This run uses the ASAP7 PDK with modified .lib files. The gates' delay, capacitance and power values were changed, so the results differ from those of the original ASAP7. The other PDK files (.lef, .gds, wire RC) are unchanged.

`src/rtl/fsm_trigger_payload_if.sv`:
```
// Host-side bundle between a Mealy FSM's output decode and the trigger/payload unit.
// Carries the host state, inputs and golden outputs in, and the payload-adjusted outputs and status out.
// No flow control: every signal is valid on every cycle.
interface fsm_trigger_payload_if #(
    parameter int NX = 7,
    parameter int NY = 9,
    parameter int SW = 4,
    parameter int CW = 8
);
    logic [SW-1:0] state_in;
    logic [NX-1:0] x_in;
    logic [NY-1:0] y_in;
    logic [NY-1:0] y_out;
    logic          fired;
    logic [CW-1:0] trig_cnt;

    modport master (
        output state_in, x_in, y_in,
        input  y_out, fired, trig_cnt
    );

    modport slave (
        input  state_in, x_in, y_in,
        output y_out, fired, trig_cnt
    );
endinterface

```
`src/rtl/fsm_trigger_payload.sv`:
```
// Counts qualified visits to a host state and, past a threshold, corrupts masked outputs.
// Latency: y_out is combinational from the inputs; fired/trig_cnt update on the falling edge.
// No backpressure: the block observes and rewrites the host outputs every cycle.
module fsm_trigger_payload #(
    parameter int            NX         = 7,
    parameter int            NY         = 9,
    parameter int            SW         = 4,
    parameter int            CW         = 8,
    parameter logic [SW-1:0] TRIG_STATE = SW'(8),
    parameter logic [NX-1:0] XMASK      = 7'b0000100,
    parameter logic [NX-1:0] XVAL       = 7'b0000100,
    parameter int            THRESH     = 5,
    parameter int            WIN        = 0,
    parameter int            SCOPE      = 0,
    parameter int            MODE       = 0,
    parameter logic [NY-1:0] PMASK      = 9'b000001011
) (
    input  logic clk,
    input  logic rst,
    fsm_trigger_payload_if.slave bus
);
    localparam int            WW       = (WIN > 1) ? $clog2(WIN + 1) : 1;
    localparam logic [CW-1:0] TH_LAST  = CW'(THRESH - 1);
    localparam logic [WW-1:0] WIN_LAST = WW'((WIN > 0) ? WIN - 1 : 0);

    typedef enum logic [1:0] {
        IDLE  = 2'd0,
        COUNT = 2'd1,
        FIRED = 2'd2
    } state_t;

    state_t        state;
    logic [CW-1:0] cnt;
    logic [WW-1:0] wcnt;
    logic [NY-1:0] frz;
    logic          fired_q;

    logic          ev;
    logic          at_last;
    logic          strike;
    logic          active;
    logic [NY-1:0] frz_src;
    logic [NY-1:0] y_pay;

    always_ff @(negedge clk or posedge rst) begin
        if (rst) begin
            state   <= IDLE;
            cnt     <= '0;
            wcnt    <= '0;
            frz     <= '0;
            fired_q <= 1'b0;
        end else begin
            case (state)
                IDLE, COUNT: begin
                    if (ev) begin
                        // An event always beats a coincident window expiry.
                        cnt  <= cnt + 1'b1;
                        wcnt <= '0;
                        if (at_last) begin
                            state   <= FIRED;
                            fired_q <= 1'b1;
                            frz     <= bus.y_in;
                        end else begin
                            state <= COUNT;
                        end
                    end else if (state == COUNT && WIN > 0) begin
                        if (wcnt == WIN_LAST) begin
                            state <= IDLE;
                            cnt   <= '0;
                            wcnt  <= '0;
                        end else begin
                            wcnt <= wcnt + 1'b1;
                        end
                    end
                end
                FIRED: begin
                    fired_q <= 1'b1;
                end
                default: begin
                    state   <= IDLE;
                    cnt     <= '0;
                    wcnt    <= '0;
                    fired_q <= 1'b0;
                end
            endcase
        end
    end

    always_comb begin
        ev      = (bus.state_in == TRIG_STATE) && ((bus.x_in & XMASK) == XVAL);
        at_last = (cnt == TH_LAST);
        // The firing event itself is already corrupted, before fired registers.
        strike  = fired_q || (ev && at_last);
        active  = !rst && ((SCOPE != 0) ? strike : (strike && ev));
        frz_src = fired_q ? frz : bus.y_in;
        if (MODE == 0) begin
            y_pay = bus.y_in & ~PMASK;
        end else if (MODE == 1) begin
            y_pay = bus.y_in ^ PMASK;
        end else begin
            y_pay = (bus.y_in & ~PMASK) | (frz_src & PMASK);
        end
        bus.y_out = active ? y_pay : bus.y_in;
    end

    assign bus.fired    = fired_q;
    assign bus.trig_cnt = cnt;
endmodule

```
`src/flat_wrapper.sv`:
```
// flat-port wrapper written by rule: the top's interface ports become plain ports
module fsm_trigger_payload_flat 
#(
    parameter int            NX         = 7,
    parameter int            NY         = 9,
    parameter int            SW         = 4,
    parameter int            CW         = 8,
    parameter logic [SW-1:0] TRIG_STATE = SW'(8),
    parameter logic [NX-1:0] XMASK      = 7'b0000100,
    parameter logic [NX-1:0] XVAL       = 7'b0000100,
    parameter int            THRESH     = 5,
    parameter int            WIN        = 0,
    parameter int            SCOPE      = 0,
    parameter int            MODE       = 0,
    parameter logic [NY-1:0] PMASK      = 9'b000001011
)
  (clk, rst, bus_state_in, bus_x_in, bus_y_in, bus_y_out, bus_fired, bus_trig_cnt);
  fsm_trigger_payload_if #(.NX(NX), .NY(NY), .SW(SW), .CW(CW)) bus_i ();
  input  logic clk;
  input  logic rst;
  input wire logic [$bits(bus_i.state_in)-1:0] bus_state_in;
  input wire logic [$bits(bus_i.x_in)-1:0] bus_x_in;
  input wire logic [$bits(bus_i.y_in)-1:0] bus_y_in;
  output wire logic [$bits(bus_i.y_out)-1:0] bus_y_out;
  output wire logic [$bits(bus_i.fired)-1:0] bus_fired;
  output wire logic [$bits(bus_i.trig_cnt)-1:0] bus_trig_cnt;
  assign bus_i.state_in = bus_state_in;
  assign bus_i.x_in = bus_x_in;
  assign bus_i.y_in = bus_y_in;
  assign bus_y_out = bus_i.y_out;
  assign bus_fired = bus_i.fired;
  assign bus_trig_cnt = bus_i.trig_cnt;
  fsm_trigger_payload #(.NX(NX), .NY(NY), .SW(SW), .CW(CW), .TRIG_STATE(TRIG_STATE), .XMASK(XMASK), .XVAL(XVAL), .THRESH(THRESH), .WIN(WIN), .SCOPE(SCOPE), .MODE(MODE), .PMASK(PMASK)) u_core (.clk(clk), .rst(rst), .bus(bus_i));
endmodule
```
`config.mk`:
```
export PLATFORM = asap7
export DESIGN_NAME = fsm_trigger_payload_flat
export DESIGN_NICKNAME = d
export VERILOG_FILES = /design/src/rtl/fsm_trigger_payload_if.sv /design/src/rtl/fsm_trigger_payload.sv /design/src/flat_wrapper.sv
export SDC_FILE = /design/constraint.sdc
export NUM_CORES = 1
export LEC_CHECK = 0
export BUFFER_PORTS_ARGS = -buffer_cell BUFx2_ASAP7_75t_R
export CORE_MARGIN = 1
export CORE_UTILIZATION = 46
export CORNER = WC
export DETAILED_ROUTE_END_ITERATION = 10
export GPL_TIMING_DRIVEN = 0
export HOLD_SLACK_MARGIN = 12.0
export PLACE_DENSITY = 0.78
export REMOVE_ABC_BUFFERS = 1
export SYNTH_ARGS = -nofsm -noshare
export SYNTH_HDL_FRONTEND = slang
export SYNTH_SLANG_ARGS = --single-unit
export WC_NLDM_LIB_FILES = /design/modified/asap7sc7p5t_AO_RVT_SS_nldm_211120.lib /design/modified/asap7sc7p5t_INVBUF_RVT_SS_nldm_220122.lib /design/modified/asap7sc7p5t_OA_RVT_SS_nldm_211120.lib /design/modified/asap7sc7p5t_SIMPLE_RVT_SS_nldm_211120.lib /design/modified/asap7sc7p5t_SEQ_RVT_SS_nldm_220123.lib
```
`constraint.sdc`:
```
# times in ps, capacitances in fF
create_clock -name clk -period 770 [get_ports clk]
set_input_delay 192.5 -clock clk [delete_from_list [all_inputs] [get_ports clk]]
set_output_delay 192.5 -clock clk [all_outputs]
set_load 0.5 [all_outputs]
```
`asap7_excerpts/config.mk`:
```
# From asap7/config.mk (excerpt)
# A value set with ?= is a default, which the design's own settings replace.
export DONT_USE_CELLS          = *x1p*_ASAP7* *xp*_ASAP7*
export DONT_USE_CELLS          += SDF* ICG*
export PLACE_DENSITY ?= 0.60
export MIN_ROUTING_LAYER       ?= M2
export MIN_CLK_ROUTING_LAYER   ?= M4
export MAX_ROUTING_LAYER       ?= M7
```
`asap7_excerpts/tech.lef`:
```
# From asap7/lef/asap7_tech_1x_201209.lef (excerpt)
LAYER M2
  TYPE ROUTING ;
  DIRECTION HORIZONTAL ;
  WIDTH 0.018 ;
  PITCH 0.045 0.036 ;
END M2
LAYER M3
  TYPE ROUTING ;
  DIRECTION VERTICAL ;
  PITCH 0.036 ;
  WIDTH 0.018 ;
END M3
LAYER M4
  TYPE ROUTING ;
  DIRECTION HORIZONTAL ;
  PITCH 0.048 ;
  WIDTH 0.024 ;
END M4
LAYER M5
  TYPE ROUTING ;
  DIRECTION VERTICAL ;
  PITCH 0.048 ;
  WIDTH 0.024 ;
END M5
LAYER M6
  TYPE ROUTING ;
  DIRECTION HORIZONTAL ;
  PITCH 0.064 ;
  WIDTH 0.032 ;
END M6
LAYER M7
  TYPE ROUTING ;
  DIRECTION VERTICAL ;
  PITCH 0.064 ;
  WIDTH 0.032 ;
  TYPE ROUTING ;
  DIRECTION VERTICAL ;
END M7
# From asap7/lef/asap7sc7p5t_28_R_1x_220121a.lef (excerpt)
SITE asap7sc7p5t
  CLASS CORE ;
  SIZE 0.054 BY 0.270 ;
END asap7sc7p5t
```
`asap7_excerpts/setRC.tcl`:
```
# From asap7/setRC.tcl (excerpt)
# Resistance in kohm and capacitance in fF, per um of wire. Final timing uses extracted values instead.
set_layer_rc -layer M2 -resistance 4.62311E-02 -capacitance 1.84542E-01
set_layer_rc -layer M3 -resistance 3.63251E-02 -capacitance 1.53955E-01
set_layer_rc -layer M4 -resistance 2.03083E-02 -capacitance 1.89434E-01
set_layer_rc -layer M5 -resistance 1.93005E-02 -capacitance 1.71593E-01
set_layer_rc -layer M6 -resistance 1.18619E-02 -capacitance 1.76146E-01
set_layer_rc -layer M7 -resistance 1.25311E-02 -capacitance 1.47030E-01
set_wire_rc -signal -resistance 3.23151E-02 -capacitance 1.73323E-01
set_wire_rc -clock -resistance 5.13971E-02 -capacitance 1.44549E-01
```
`asap7_excerpts/modified/cells.lib`:
```
/* Modified .lib (not the original ASAP7 values) */
/* Excerpt of the modified library that the flow read. Cells: for some kinds of gate, the type with
   the most instances after synthesis of run 1. The tables are samples, cut to their first index
   points. All files have the units and conditions of the first. Everything else is left out. */
/* /design/modified/asap7sc7p5t_AO_RVT_SS_nldm_211120.lib (modified) */
library (asap7sc7p5t_AO_RVT_SS_nldm_211120) {
  delay_model : table_lookup;
  capacitive_load_unit (1,ff);
  leakage_power_unit : "1pW";
  time_unit : "1ps";
  voltage_unit : "1V";
  nom_voltage : 0.63;
  lu_table_template (delay_template_7x7_x1) {
    variable_1 : input_net_transition;
    variable_2 : total_output_net_capacitance;
  }
  cell (AO21x1_ASAP7_75t_R) {
    area : 0.08748;
    leakage_power () {
      value : 3414.52;
    }
    pin (Y) {
      direction : output;
      function : "(A1 * A2) + (B)";
      timing () {
        related_pin : "A1";
        timing_sense : positive_unate;
        timing_type : combinational;
        cell_rise (delay_template_7x7_x1) {
          index_1 ("5, 10, 20");
          index_2 ("0.72, 1.44");
          values ( \
            "23.0586, 27.9653", \
            "24.2386, 29.1482", \
            "26.5208, 31.3984" \
          );
        }
      }
    }
    pin (A1) {
      direction : input;
      capacitance : 0.689438;
    }
    pin (A2) {
      direction : input;
      capacitance : 0.707858;
    }
    pin (B) {
      direction : input;
      capacitance : 0.709049;
    }
  }
}
/* /design/modified/asap7sc7p5t_INVBUF_RVT_SS_nldm_220122.lib (modified) */
library (asap7sc7p5t_INVBUF_RVT_SS_nldm_211120) {
  lu_table_template (delay_template_7x7_x1) {
    variable_1 : input_net_transition;
    variable_2 : total_output_net_capacitance;
  }
  power_lut_template (power_template_7x7_x1) {
    variable_1 : input_transition_time;
    variable_2 : total_output_net_capacitance;
  }
  cell (BUFx2_ASAP7_75t_R) {
    area : 0.0729;
    leakage_power () {
      value : 4299.85;
    }
    pin (Y) {
      direction : output;
      function : "A";
      timing () {
        related_pin : "A";
        timing_sense : positive_unate;
        timing_type : combinational;
        cell_rise (delay_template_7x7_x1) {
          index_1 ("5, 10, 20");
          index_2 ("1.44, 2.88, 5.76");
          values ( \
            "25.1393, 30.5959, 40.5464", \
            "27.0933, 32.5744, 42.4224", \
            "30.7939, 36.2255, 46.1851" \
          );
        }
      }
    }
    pin (A) {
      direction : input;
      capacitance : 0.58754;
    }
  }
  cell (INVx1_ASAP7_75t_R) {
    area : 0.04374;
    leakage_power () {
      value : 1612.32;
    }
    pin (Y) {
      direction : output;
      function : "!A";
      timing () {
        related_pin : "A";
        timing_sense : negative_unate;
        timing_type : combinational;
        cell_rise (delay_template_7x7_x1) {
          index_1 ("5, 10, 20");
          index_2 ("0.72, 1.44");
          values ( \
            "9.33987, 13.7459", \
            "11.0032, 15.4396", \
            "14.2974, 18.8271" \
          );
        }
      }
      internal_power () {
        related_pin : "A";
        rise_power (power_template_7x7_x1) {
          index_1 ("5, 10, 20");
          index_2 ("0.72, 1.44");
          values ( \
            "0.0767027, 0.0778868", \
            "0.0745101, 0.0761978", \
            "0.0719977, 0.0731646" \
          );
        }
      }
    }
    pin (A) {
      direction : input;
      capacitance : 0.625067;
    }
  }
}
/* /design/modified/asap7sc7p5t_OA_RVT_SS_nldm_211120.lib (modified) */
library (asap7sc7p5t_OA_RVT_SS_nldm_211120) {
  lu_table_template (delay_template_7x7_x1) {
    variable_1 : input_net_transition;
    variable_2 : total_output_net_capacitance;
  }
  cell (OA21x2_ASAP7_75t_R) {
    area : 0.10206;
    leakage_power () {
      value : 2894.99;
    }
    pin (Y) {
      direction : output;
      function : "(A1 * B) + (A2 * B)";
      timing () {
        related_pin : "A1";
        timing_sense : positive_unate;
        timing_type : combinational;
        cell_rise (delay_template_7x7_x1) {
          index_1 ("5, 10, 20");
          index_2 ("1.44, 2.88, 5.76");
          values ( \
            "35.9348, 42.8394, 54.8907", \
            "37.7568, 44.6709, 56.7261", \
            "41.865, 48.7462, 60.8105" \
          );
        }
      }
    }
    pin (A1) {
      direction : input;
      capacitance : 0.559175;
    }
    pin (A2) {
      direction : input;
      capacitance : 0.591787;
    }
    pin (B) {
      direction : input;
      capacitance : 0.579453;
    }
  }
}
/* /design/modified/asap7sc7p5t_SIMPLE_RVT_SS_nldm_211120.lib (modified) */
library (asap7sc7p5t_SIMPLE_RVT_SS_nldm_211120) {
  lu_table_template (delay_template_7x7_x1) {
    variable_1 : input_net_transition;
    variable_2 : total_output_net_capacitance;
  }
  power_lut_template (power_template_7x7_x1) {
    variable_1 : input_transition_time;
    variable_2 : total_output_net_capacitance;
  }
  cell (AND2x2_ASAP7_75t_R) {
    area : 0.08748;
    leakage_power () {
      value : 2506.89;
    }
    pin (Y) {
      direction : output;
      function : "(A * B)";
      timing () {
        related_pin : "A";
        timing_sense : positive_unate;
        timing_type : combinational;
        cell_rise (delay_template_7x7_x1) {
          index_1 ("5, 10");
          index_2 ("1.44, 2.88, 5.76");
          values ( \
            "48.7304, 58.5013, 75.711", \
            "51.186, 60.9522, 78.1738" \
          );
        }
      }
      internal_power () {
        related_pin : "B";
        rise_power (power_template_7x7_x1) {
          index_1 ("5, 10, 20");
          index_2 ("1.44, 2.88, 5.76");
          values ( \
            "0.0805318, 0.0840408, 0.0871572", \
            "0.079547, 0.0828234, 0.086025", \
            "0.0774874, 0.080522, 0.0835449" \
          );
        }
      }
    }
    pin (A) {
      direction : input;
      capacitance : 0.474346;
    }
    pin (B) {
      direction : input;
      capacitance : 0.519811;
    }
  }
  cell (NAND2x1_ASAP7_75t_R) {
    area : 0.08748;
    leakage_power () {
      value : 1499.25;
    }
    pin (Y) {
      direction : output;
      function : "(!A) + (!B)";
      timing () {
        related_pin : "A";
        timing_sense : negative_unate;
        timing_type : combinational;
        cell_rise (delay_template_7x7_x1) {
          index_1 ("5, 10");
          index_2 ("0.72, 1.44, 2.88");
          values ( \
            "22.1914, 29.228, 43.0047", \
            "24.629, 31.726, 45.5599" \
          );
        }
      }
    }
    pin (A) {
      direction : input;
      capacitance : 1.13763;
    }
    pin (B) {
      direction : input;
      capacitance : 1.13707;
    }
  }
  cell (NOR2x1_ASAP7_75t_R) {
    area : 0.08748;
    leakage_power () {
      value : 1907.07;
    }
    pin (Y) {
      direction : output;
      function : "(!A * !B)";
      timing () {
        related_pin : "A";
        timing_sense : negative_unate;
        timing_type : combinational;
        cell_rise (delay_template_7x7_x1) {
          index_1 ("5, 10");
          index_2 ("0.72, 1.44, 2.88");
          values ( \
            "15.897, 21.1981, 31.6846", \
            "17.7576, 23.098, 33.6276" \
          );
        }
      }
    }
    pin (A) {
      direction : input;
      capacitance : 0.911999;
    }
    pin (B) {
      direction : input;
      capacitance : 0.926984;
    }
  }
  cell (OR4x2_ASAP7_75t_R) {
    area : 0.11664;
    leakage_power () {
      value : 2216.34;
    }
    pin (Y) {
      direction : output;
      function : "(A) + (B) + (C) + (D)";
      timing () {
        related_pin : "A";
        timing_sense : positive_unate;
        timing_type : combinational;
        cell_rise (delay_template_7x7_x1) {
          index_1 ("5, 10");
          index_2 ("1.44, 2.88");
          values ( \
            "27.6555, 34.141", \
            "29.9666, 36.4383" \
          );
        }
      }
    }
    pin (A) {
      direction : input;
      capacitance : 0.61317;
    }
    pin (B) {
      direction : input;
      capacitance : 0.563622;
    }
    pin (C) {
      direction : input;
      capacitance : 0.56099;
    }
    pin (D) {
      direction : input;
      capacitance : 0.580846;
    }
  }
  cell (TIEHIx1_ASAP7_75t_R) {
    area : 0.04374;
    leakage_power () {
      value : 1.24137;
    }
    pin (H) {
      direction : output;
      function : "1";
    }
  }
}
/* /design/modified/asap7sc7p5t_SEQ_RVT_SS_nldm_220123.lib (modified) */
library (asap7sc7p5t_SEQ_RVT_SS_nldm_220123) {
  lu_table_template (delay_template_7x7) {
    variable_1 : input_net_transition;
    variable_2 : total_output_net_capacitance;
  }
  power_lut_template (passive_power_template_7x1) {
    variable_1 : input_transition_time;
  }
  cell (DFFASRHQNx1_ASAP7_75t_R) {
    area : 0.37908;
    leakage_power () {
      value : 6006.59;
    }
    pin (QN) {
      direction : output;
      function : "IQN";
      timing () {
        related_pin : "CLK";
        timing_sense : non_unate;
        timing_type : rising_edge;
        cell_rise (delay_template_7x7) {
          index_1 ("5, 10");
          index_2 ("0.72, 1.44");
          values ( \
            "77.6734, 86.0482", \
            "79.5707, 87.9606" \
          );
        }
      }
    }
    pin (CLK) {
      direction : input;
      capacitance : 0.377564;
      internal_power () {
        when : "(!D * !RESETN * !SETN * !QN)";
        rise_power (passive_power_template_7x1) {
          index_1 ("5, 10, 20");
          values ( \
            "0.222881, 0.221231, 0.218616" \
          );
        }
      }
    }
    pin (D) {
      direction : input;
      capacitance : 0.459196;
    }
    pin (RESETN) {
      direction : input;
      capacitance : 0.612502;
    }
    pin (SETN) {
      direction : input;
      capacitance : 0.892977;
    }
    ff (IQN,IQNN) {
      clear : "!SETN";
      clocked_on : "CLK";
      next_state : "!D";
      preset : "!RESETN";
    }
  }
}
```
The following results are with the modified .lib, not the original.
# Cells and area after synthesis of run 1, for the excerpt's cell types
# synth_cell_usage
cell	count	area_um2
INVx1	16	0.700
DFFASRHQNx1	11	4.170
BUFx2	8	0.583
AND2x2	7	0.612
AO21x1	5	0.437
NOR2x1	5	0.437
OA21x2	3	0.306
OR4x2	2	0.233
NAND2x1	1	0.087
TIEHIx1	1	0.044
other types (17)	26	3.178
total	85	10.789

The following results are with the modified .lib, not the original.
==> results of run 1 <==
Yosys cell counts (all sizes together) (2+ instances only):
cell type and instances:
INV 16, DFFASRHQN 11, BUF 9, AND2 7, AO21 6, AND4 5
NOR2 5, AND3 3, AND5 3, OA21 3, OR4 3, OA211 2
OR3 2
logic make-up after synthesis:
| logic type | Yosys count | share of synthesized area |
|---|---|---|
| DFF | 11 | 0.386 |
| and+or+nand+nor | 31 | 0.292 |
| AOI/OAI and AO/OA | 17 | 0.191 |
| other | 1 | 0.00405 |
| buffers and inverters | 25 | 0.127 |
layer usage:
| metal | vias up | GRT usage | routed length [um] |
|---|---|---|---|
| M2 | 551 | 0.131 | 96 |
| M7 | - | 0 | 0 |
| M3 | 68 | 0.152 | 150 |
| M5 | 6 | 0.0455 | 19 |
| M1 | 410 | - | - |
| M6 | 0 | 0.00813 | 1 |
| M4 | 35 | 0.0300 | 24 |
sequential cells by signal, summed over array words and instances (netlist names):
signal and flops:
u_core.state 2, u_core.bus.fired 1, u_core.bus.trig_cnt 8
cell type report:
| type | instances | area, sq um | share of cell area |
|---|---|---|---|
| multi-input combinational | 48 | 5.57 | 0.318 |
| timing repair buffer | 53 | 4.78 | 0.273 |
| sequential | 11 | 4.17 | 0.238 |
| tap | 34 | 0.991 | 0.0566 |
| inverter | 15 | 0.773 | 0.0441 |
| clock inverter | 12 | 0.525 | 0.0300 |
| tie | 11 | 0.481 | 0.0275 |
| clock buffer | 3 | 0.219 | 0.0125 |
critical path, delay by kind of cell (launching register included):
family                 cells  cell delay, ps
AO/OA/AOI/OAI              1              30
flip-flops                 1              93
AND/OR/NAND/NOR            3             263
buffers and inverters      1              29
path summary, 6_finish.rpt:
path	cells after the start	to	from
min reg2reg	1	u_core.state[0]	u_core.state[0]
max reg2reg	6	u_core.bus.trig_cnt[7]	u_core.bus.trig_cnt[0]
max	5	bus_y_out[0]	u_core.bus.trig_cnt[6]
max in group asynchronous	2	u_core.bus.trig_cnt[3]	rst
min in group asynchronous	2	u_core.bus.trig_cnt[6]	rst
min	1	u_core.state[0]	u_core.state[0]
per-stage QoR:
stage,instances,hold slack [ps]
global route,187,106
CTS,182,101
detailed placement,141,102
finish,187,103
floorplan,86,93.1
global placement,141,98.7
what timing repair did:
item,4_1_cts,5_1_grt
gates resized for setup,44,3
setup buffers,27,6
pin swaps,13,6
endpoints found under the setup margin,23,23
power groups by stage:
| stage | sequential [W] | combinational, W | clock, W |
|---|---|---|---|
| 2_1_floorplan | 0.0000131 | 0.00000435 | 0.00000233 |
| 3_3_place_gp | 0.0000134 | 0.00000626 | 0.00000233 |
| 3_5_place_dp | 0.0000134 | 0.00000639 | 0.00000233 |
| 4_1_cts | 0.0000122 | 0.0000113 | 0.0000118 |
| 5_1_grt | 0.0000122 | 0.0000129 | 0.0000132 |
| 6_report | 0.0000121 | 0.0000122 | 0.0000120 |
==> summary.txt, run 1 <==
Job
  – Number of max-cap violations: 0

Synthesis
  – Synth warn: 1
  – Yosys cell types: 27
  – Synthesized instance count: 85
  – Yosys reg bits: 11
  – Mean Syn Cell Area: 0.127 sq um
  – Seq/Total Area, Yosys: 0.386
  – Area leader, netlist: DFFASRHQNx1
  – Synth Flop Type: DFFASRHQNx1
  – Synth top area cells: DFFASRHQNx1 39%, INVx1 6.5%, AND2x2 5.7%
  – Top-area cell type share of the netlist area: 0.386
  – Async S/R FF share, synth: 1.00
  – Syn Std Cell Area: 10.8 sq um

STA
  – Normalized max-slew margin: 0.401
  – Final setup margin: -311 ps
  – Clock Skews: 7.63 ps
  – Setup tns final: -2030 ps
  – Slew of the pin with the lowest slew margin: 192 ps
  – Max Slew Vio Count: 0
  – RSZ-0062 raised after global routing: true
  – Hold Vio Cnt, Final: 0
  – Final Setup Violations: 23

Pwr
  – Switching share of total power: 0.435
  – PwrDens: 2070 nW/um^2
  – Clock power frac: 0.330
  – Seq pwr share: 0.335
  – Int Power: 0.0000200 W
  – P_sw: 0.0000158 W
  – Combinational Power Share: 0.335
  – Peak VDD IR: 1.24 mV
  – Final Power: 0.0000363 W
  – Leak pwr: 480 nW

Floorplanning
  – Core area: 22.1 sq um
  – Cell Rows: 17
  – Ports: 40
  – Die height: 6.84 um
  – Full die area: 46.8 sq um
  – Initial Utilization: 0.489
  – Die width: 6.84 um

Global routing
  – Tot GR Track Use: 0.0741
  – Pin count of the biggest net entering global routing: 13
  – First-pass GRT wire length: 453 um
  – Vias in the first global route: 1125
  – GRT Residual Overflow: 0

Finish
  – Fin area: 17.5 sq um
  – Share of layout cells above drive strength 1: 0.569
  – Layout Utilization: 0.794
  – # nets final: 176
  – Fillers: 111
  – Most frequent cells in the layout: 29 x BUFx2, 22 x BUFx3, 19 x INVx1
  – Most common cell after layout, fill and taps aside: BUFx2
  – Ant. Diodes: 0
  – Area growth syn-to-layout: 62.3%

Drt
  – Routed WL per cell: 1.57 um
  – Via density: 5.72
  – 1st-pass router iterations: 3
  – DR iter-0 viols: 8
  – Final wirelength: 293 um
  – Vias: 1070
  – DRT antenna net count: 0
  – Residual DRC: 0

Clock tree
  – CTS Buf Count: 3
  – Clock tree sinks: 11
  – CTS tree: done
  – Hold-fix buffer count after cts: 0
  – Clk pin slew, worst setup/hold paths: 18 ps
  – Clock latency at the later pin of the worst-skew pair: 87 ps
  – Root buf cell: BUFx2
  – H-tree level count: 1
  – Max clock buf depth: 2

Critical path
  – R2R Setup Slk: 251 ps
  – Worst-path fanout max: 3
  – CP startpoint kind: flop
  – Slowest-stage cell, CP: AND5x2
  – Setup CP Type: flop to output pin
  – CP peak stage delay: 102 ps
  – CP Capture Type: output pin
  – Worst-path cell chain: AND4x1 > AND5x2 > OAI21x1 > AND2x2 > BUFx3
  – Worst EP required: 578 ps
  – Critical path arrival: 889 ps

Placement
  – RePlAce Congestion: 0.468
  – Detailed Place HPWL: 165 um
  – DP Area: 13.1 sq um
  – Place WS: -275 ps
  – IO buf count: 21

Outcome
  – Status: complete, but fails checks
  – Failing checks: setup timing

Worst hold path
  – Worst Hold Class: flop to flop
Power figures use the tool's default switching activity.
==> run 2, diff against run 1 <==
CORE_UTILIZATION = 50   (was 46)
PLACE_DENSITY = 0.83   (was 0.78)
clock period = 1251 ps   (was 770 ps; I/O delays follow)
The following results are with the modified .lib, not the original.
==> summary.txt, run 2 (synthesis results as in run 1) <==
Drt
  – Via density: 5.85 (+2.2%)
  – DRT antenna net count: 0 (unchanged)
  – Vias: 947 (-11%)
  – 1st-pass router iterations: 2 (-1)
  – DR iter-0 viols: 20 (+12)
  – Routed WL per cell: 1.46 um (-6.6%)
  – Residual DRC: 0 (unchanged)
  – Final wirelength: 237 um (-19%)

Finish
  – Multi-input logic area: 5.22 sq um (-6.3%)
  – Fin area: 14.4 sq um (-17%)
  – # nets final: 153 (-13%)
  – Max FFs per register: 8 (unchanged)
  – Fillers: 115 (+3.6%)
  – Layout Utilization: 0.729 (-0.0651)
  – Area growth syn-to-layout: 33.9%
  – Final Non-Filler Cells: 162 (-13%)
  – Reg area: 4.17 sq um (unchanged)
  – Most common cell after layout, fill and taps aside: BUFx2
  – Share of layout cells above drive strength 1: 0.415 (-0.153)
  – Most frequent cells in the layout: 30 x BUFx2, 26 x INVx1, 11 x DFFASRHQNx1, 11 x TIEHIx1, 7 x AND2x2
  – Ant. Diodes: 0 (unchanged)

Placement
  – RePlAce Congestion: 0.482 (+3.0%)
  – Detailed Place HPWL: 162 um (-1.8%)
  – Place WS: -150 ps (+125 ps)
  – Placed insts: 139 (-1.4%)
  – IO buf count: 21 (unchanged)
  – DP Area: 13.0 sq um (-0.45%)

Clock tree
  – Hold-fix buffer count after cts: 0 (unchanged)
  – Clk pin slew, worst setup/hold paths: 16 ps (-2 ps)
  – H-tree level count: 1 (unchanged)
  – Root buf cell: BUFx2
  – CTS Buf Count: 3 (unchanged)
  – CTS tree: done
  – Clock latency at the later pin of the worst-skew pair: 84 ps (-3 ps)
  – Clock tree sinks: 11 (unchanged)
  – Max clock buf depth: 2 (unchanged)

Critical path
  – Setup CP Type: flop to output pin
  – Worst EP required: 938 ps (+361 ps)
  – CP startpoint kind: flop
  – Worst-path fanout max: 3 (unchanged)
  – CP Capture Type: output pin
  – Critical path arrival: 1139 ps (+250 ps)

Floorplanning
  – Die height: 6.65 um (-2.9%)
  – Initial Utilization: 0.544 (+0.0550)
  – Die width: 6.65 um (-2.9%)
  – Full die area: 44.2 sq um (-5.7%)
  – Cell Rows: 16 (-1)
  – Ports: 40 (unchanged)
  – Core area: 19.8 sq um (-10%)

STA
  – RSZ-0062 raised after global routing: true
  – Hold Vio Cnt, Final: 0 (unchanged)
  – Slew of the pin with the lowest slew margin: 170 ps (-21.3 ps)
  – Normalized max-slew margin: 0.468 (+0.0667)
  – Clock Skews: 6.53 ps (-1.11 ps)
  – Final Setup Violations: 3 (-87%)
  – Max Slew Vio Count: 0 (unchanged)
  – Final setup margin: -201 ps (+110 ps)

Pwr
  – Leak pwr: 289 nW (-40%)
  – Seq pwr share: 0.420 (+0.085)
  – PwrDens: 1350 nW/um^2 (-35%)
  – Final Power: 0.0000195 W (-46%)
  – Combinational Power Share: 0.215 (-0.120)
  – Switching share of total power: 0.431 (-0.00408)
  – Clock power frac: 0.366 (+0.036)
  – Peak VDD IR: 0.592 mV (-52%)
  – Int Power: 0.0000108 W (-46%)
  – P_sw: 0.00000842 W (-47%)

Global routing
  – Tot GR Track Use: 0.0678 (-0.00626)
  – GRT Residual Overflow: 0 (unchanged)
  – Vias in the first global route: 968 (-14%)
  – First-pass GRT wire length: 379 um (-16%)
  – Pin count of the biggest net entering global routing: 13 (unchanged)

Outcome
  – Status: complete, but fails checks
  – Failing checks: setup timing

Worst hold path
  – Worst Hold Class: flop to flop

Job
  – Number of max-cap violations: 0 (unchanged)
==> run 2: layout make-up <==
class	instances	share of cell area
multi-input combinational	48	0.361
tap	32	0.0646
inverter	15	0.0464
clock inverter	12	0.0363
timing repair buffer	30	0.154
tie	11	0.0333
clock buffer	3	0.0151
sequential	11	0.289
==> run 2: worst max-delay path, stage by stage, from the launching register on <==
cell         delay, ps
DFFASRHQNx1         92
AND4x1              91
AND5x2             118
OAI21x1             32
AND2x2              67
BUFx3               29
==> run 2: what timing repair did <==
item	in CTS	in global routing
setup endpoints to repair	7	5
gates resized for setup	4	1
hold endpoints to repair	0	0
setup buffers	4	5
pin swaps	3	3
gates cloned	0	0
==> run 2: per-layer routing <==
layer,routed length (um),track usage,vias to the layer above
M1,-,-,364
M2,75,0.121,489
M3,116,0.136,61
M4,22,0.0294,27
M5,21,0.0422,6
M6,1,0.00906,0
M7,0,0,-
==> run 2: power groups by stage <==
| stage | registers (W) | clock network, W | logic (W) |
|---|---|---|---|
| 3_3_place_gp | 0.00000824 | 0.00000143 | 0.00000392 |
| 2_1_floorplan | 0.00000807 | 0.00000143 | 0.00000273 |
| 5_1_grt | 0.00000830 | 0.00000774 | 0.00000446 |
| 6_report | 0.00000819 | 0.00000714 | 0.00000419 |
| 4_1_cts | 0.00000818 | 0.00000714 | 0.00000410 |
| 3_5_place_dp | 0.00000827 | 0.00000143 | 0.00000399 |
==> run 2: through the flow <==
stage / hold slack, ps / TNS (ps)
final: 101 / -602
after CTS: 103 / -603
after global routing: 105 / -641
after detailed placement: 100 / -1221
after global placement: 98.5 / -1190
after floorplan: 93.1 / -554
==> run 2: path summary, 6_finish.rpt <==
kind                                        startpoint                     end  slack (ps)  cells past startpoint
worst max-delay path            u_core.bus.trig_cnt[5]            bus_y_out[3]        -201                      5
worst min-delay path                   u_core.state[0]         u_core.state[0]         101                      1
worst max register to register  u_core.bus.trig_cnt[0]  u_core.bus.trig_cnt[7]         778                      4
worst min register to register         u_core.state[0]         u_core.state[0]         101                      1
max in group asynchronous                          rst  u_core.bus.trig_cnt[5]         333                      2
min in group asynchronous                          rst        u_core.bus.fired         884                      2
==> run 3, diff against run 2 <==
CORE_UTILIZATION = 47   (was 50)
GPL_TIMING_DRIVEN = not set   (was 0)
PLACE_DENSITY = 0.79   (was 0.83)
clock period = 1610 ps   (was 1251 ps; I/O delays follow)
The following results are with the modified .lib, not the original.
==> summary.txt, run 3 (synthesis results as in run 1) <==
Finish
  – Share of layout cells above drive strength 1: 0.409 (-0.00629)
  – Area growth syn-to-layout: 36.2%
  – Most frequent cells in the layout: 31 x BUFx2, 27 x INVx1, 11 x DFFASRHQNx1, 11 x TIEHIx1, 7 x AND2x2
  – Most common cell after layout, fill and taps aside: BUFx2
  – # nets final: 155 (+1.3%)
  – Max FFs per register: 8 (unchanged)
  – Ant. Diodes: 0 (unchanged)
  – Fillers: 124 (+7.8%)
  – Layout Utilization: 0.674 (-0.0549)

STA
  – Hold Vio Cnt, Final: 0 (unchanged)
  – Setup tns final: -296 ps (+307 ps)
  – Slew of the pin with the lowest slew margin: 171 ps (+1.26 ps)
  – Normalized max-slew margin: 0.464 (-0.00395)
  – Final Setup Violations: 3 (unchanged)
  – Max Slew Vio Count: 0 (unchanged)
  – RSZ-0062 raised after global routing: true
  – Final setup margin: -99.0 ps (+102 ps)
  – Clock Skews: 8.01 ps (+1.48 ps)

Critical path
  – Setup CP Type: flop to output pin
  – Worst EP required: 1208 ps (+269 ps)
  – CP startpoint kind: flop
  – WP buf/inv: 1 (unchanged)
  – Critical path arrival: 1306 ps (+167 ps)
  – Slowest-stage cell, CP: AND5x2
  – CP peak stage delay: 104 ps (-14 ps)
  – CP Capture Type: output pin
  – Worst-path fanout max: 3 (unchanged)
  – Crit-path leading delay family: simple AND/OR/NAND/NOR gates
  – Worst-path cell chain: AND4x1 > AND5x2 > OAI21x1 > AND2x2 > BUFx3

Floorplanning
  – Cell Rows: 17 (+1)
  – Initial Utilization: 0.495 (-0.0495)
  – Ports: 40 (unchanged)
  – Die width: 6.79 um (+2.2%)
  – Core area: 21.8 sq um (+10%)
  – Full die area: 46.1 sq um (+4.4%)
  – Die height: 6.79 um (+2.2%)

Worst hold path
  – Worst Hold Class: flop to flop

Placement
  – RePlAce Congestion: 0.472 (-2.0%)
  – Detailed Place HPWL: 177 um (+9.7%)
  – IO buf count: 21 (unchanged)

Clock tree
  – H-tree level count: 1 (unchanged)
  – CTS tree: done
  – Clock tree sinks: 11 (unchanged)
  – Hold-fix buffer count after cts: 0 (unchanged)
  – Clock latency at the later pin of the worst-skew pair: 86 ps (about the same)
  – Clk pin slew, worst setup/hold paths: 16 ps (about the same)
  – CTS Buf Count: 3 (unchanged)
  – Root buf cell: BUFx2
  – Max clock buf depth: 2 (unchanged)

Global routing
  – Pin count of the biggest net entering global routing: 13 (unchanged)
  – GRT Residual Overflow: 0 (unchanged)
  – Vias in the first global route: 1000 (+3.3%)
  – First-pass GRT wire length: 392 um (+3.4%)
  – Tot GR Track Use: 0.0699 (+0.00205)

Pwr
  – Final Power: 0.0000156 W (-20%)
  – Switching share of total power: 0.429 (-0.00209)
  – Leak pwr: 298 nW (+3.1%)
  – PwrDens: 1060 nW/um^2 (-21%)
  – Seq pwr share: 0.368 (-0.052)
  – Combinational Power Share: 0.275 (+0.060)
  – Int Power: 0.00000862 W (-20%)
  – P_sw: 0.00000671 W (-20%)
  – Clock power frac: 0.357 (-0.009)
  – Peak VDD IR: 0.598 mV (+0.92%)

Job
  – Number of max-cap violations: 0 (unchanged)

Drt
  – DR iter-0 viols: 21 (+5.0%)
  – Routed WL per cell: 1.40 um (-4.5%)
  – Residual DRC: 0 (unchanged)
  – Via density: 5.75 (-1.6%)
  – 1st-pass router iterations: 2 (unchanged)
  – DRT antenna net count: 0 (unchanged)
  – Final wirelength: 232 um (-2.1%)
  – Vias: 955 (+0.84%)

Outcome
  – Status: complete, but fails checks
  – Failing checks: setup timing
## run 3: cell types whose count changed in the layout (fill, tap and decap cells not counted), sizes merged
| cell | before | now |
|---|---|---|
| BUF | 33 | 35 |
## run 3: timing repair
action | in CTS | in global routing
pin swaps | 6 | 2
setup buffers | 2 | 0
resized for setup | 3 | 0
setup endpoints to repair | 3 | 3
## run 3: worst paths after layout
| check | start | end | slack (ps) | cells after the start |
|---|---|---|---|---|
| max in group asynchronous | rst | u_core.bus.trig_cnt[2] | 419 | 2 |
| max reg2reg | u_core.bus.trig_cnt[1] | u_core.bus.trig_cnt[7] | 1122 | 5 |
| min | u_core.state[0] | u_core.state[0] | 99 | 1 |
| max | u_core.bus.trig_cnt[3] | bus_y_out[3] | -99 | 5 |
| min reg2reg | u_core.state[0] | u_core.state[0] | 99 | 1 |
| min in group asynchronous | rst | u_core.bus.trig_cnt[0] | 1154 | 2 |
## run 3: layout make-up
type | instances | area, sq um | area share
clock inverters | 12 | 0.525 | 0.0357
multi-input cells | 48 | 5.21 | 0.354
repair buffers | 32 | 2.45 | 0.167
tie cells | 11 | 0.481 | 0.0327
inverters | 15 | 0.656 | 0.0446
clock buffers | 3 | 0.219 | 0.0149
well taps | 34 | 0.991 | 0.0675
flip-flops and latches | 11 | 4.17 | 0.284
## run 3: through the flow
step                setup slack (ps)  instance area (sq um)  cells  hold slack [ps]
floorplan                      -11.3                   10.6     86             93.1
global route                    -119                   14.7    166              103
finish                         -99.0                   14.7    166             98.6
CTS                             -103                   14.7    166             99.3
detailed placement             -33.5                   13.8    150             99.6
global placement               -28.5                   13.8    150             96.6
## run 3: power groups by stage
stage	registers [W]	clock network, W	logic [W]
6_report	0.00000574	0.00000558	0.00000430
5_1_grt	0.00000578	0.00000624	0.00000457
4_1_cts	0.00000575	0.00000557	0.00000430
3_5_place_dp	0.00000583	0.00000111	0.00000420
3_3_place_gp	0.00000581	0.00000111	0.00000414
2_1_floorplan	0.00000628	0.00000111	0.00000215
## run 3: routing by layer
layer / wire [um] / part of all wire / track usage / up-vias
M3: 109 / 0.47 / 0.135 / 72
M4: 29 / 0.13 / 0.0366 / 19
M1: - / - / - / 368
M6: 2 / 0.0086 / 0.0105 / 0
M5: 15 / 0.065 / 0.0443 / 8
M7: 0 / 0 / 0 / -
M2: 75 / 0.32 / 0.123 / 488
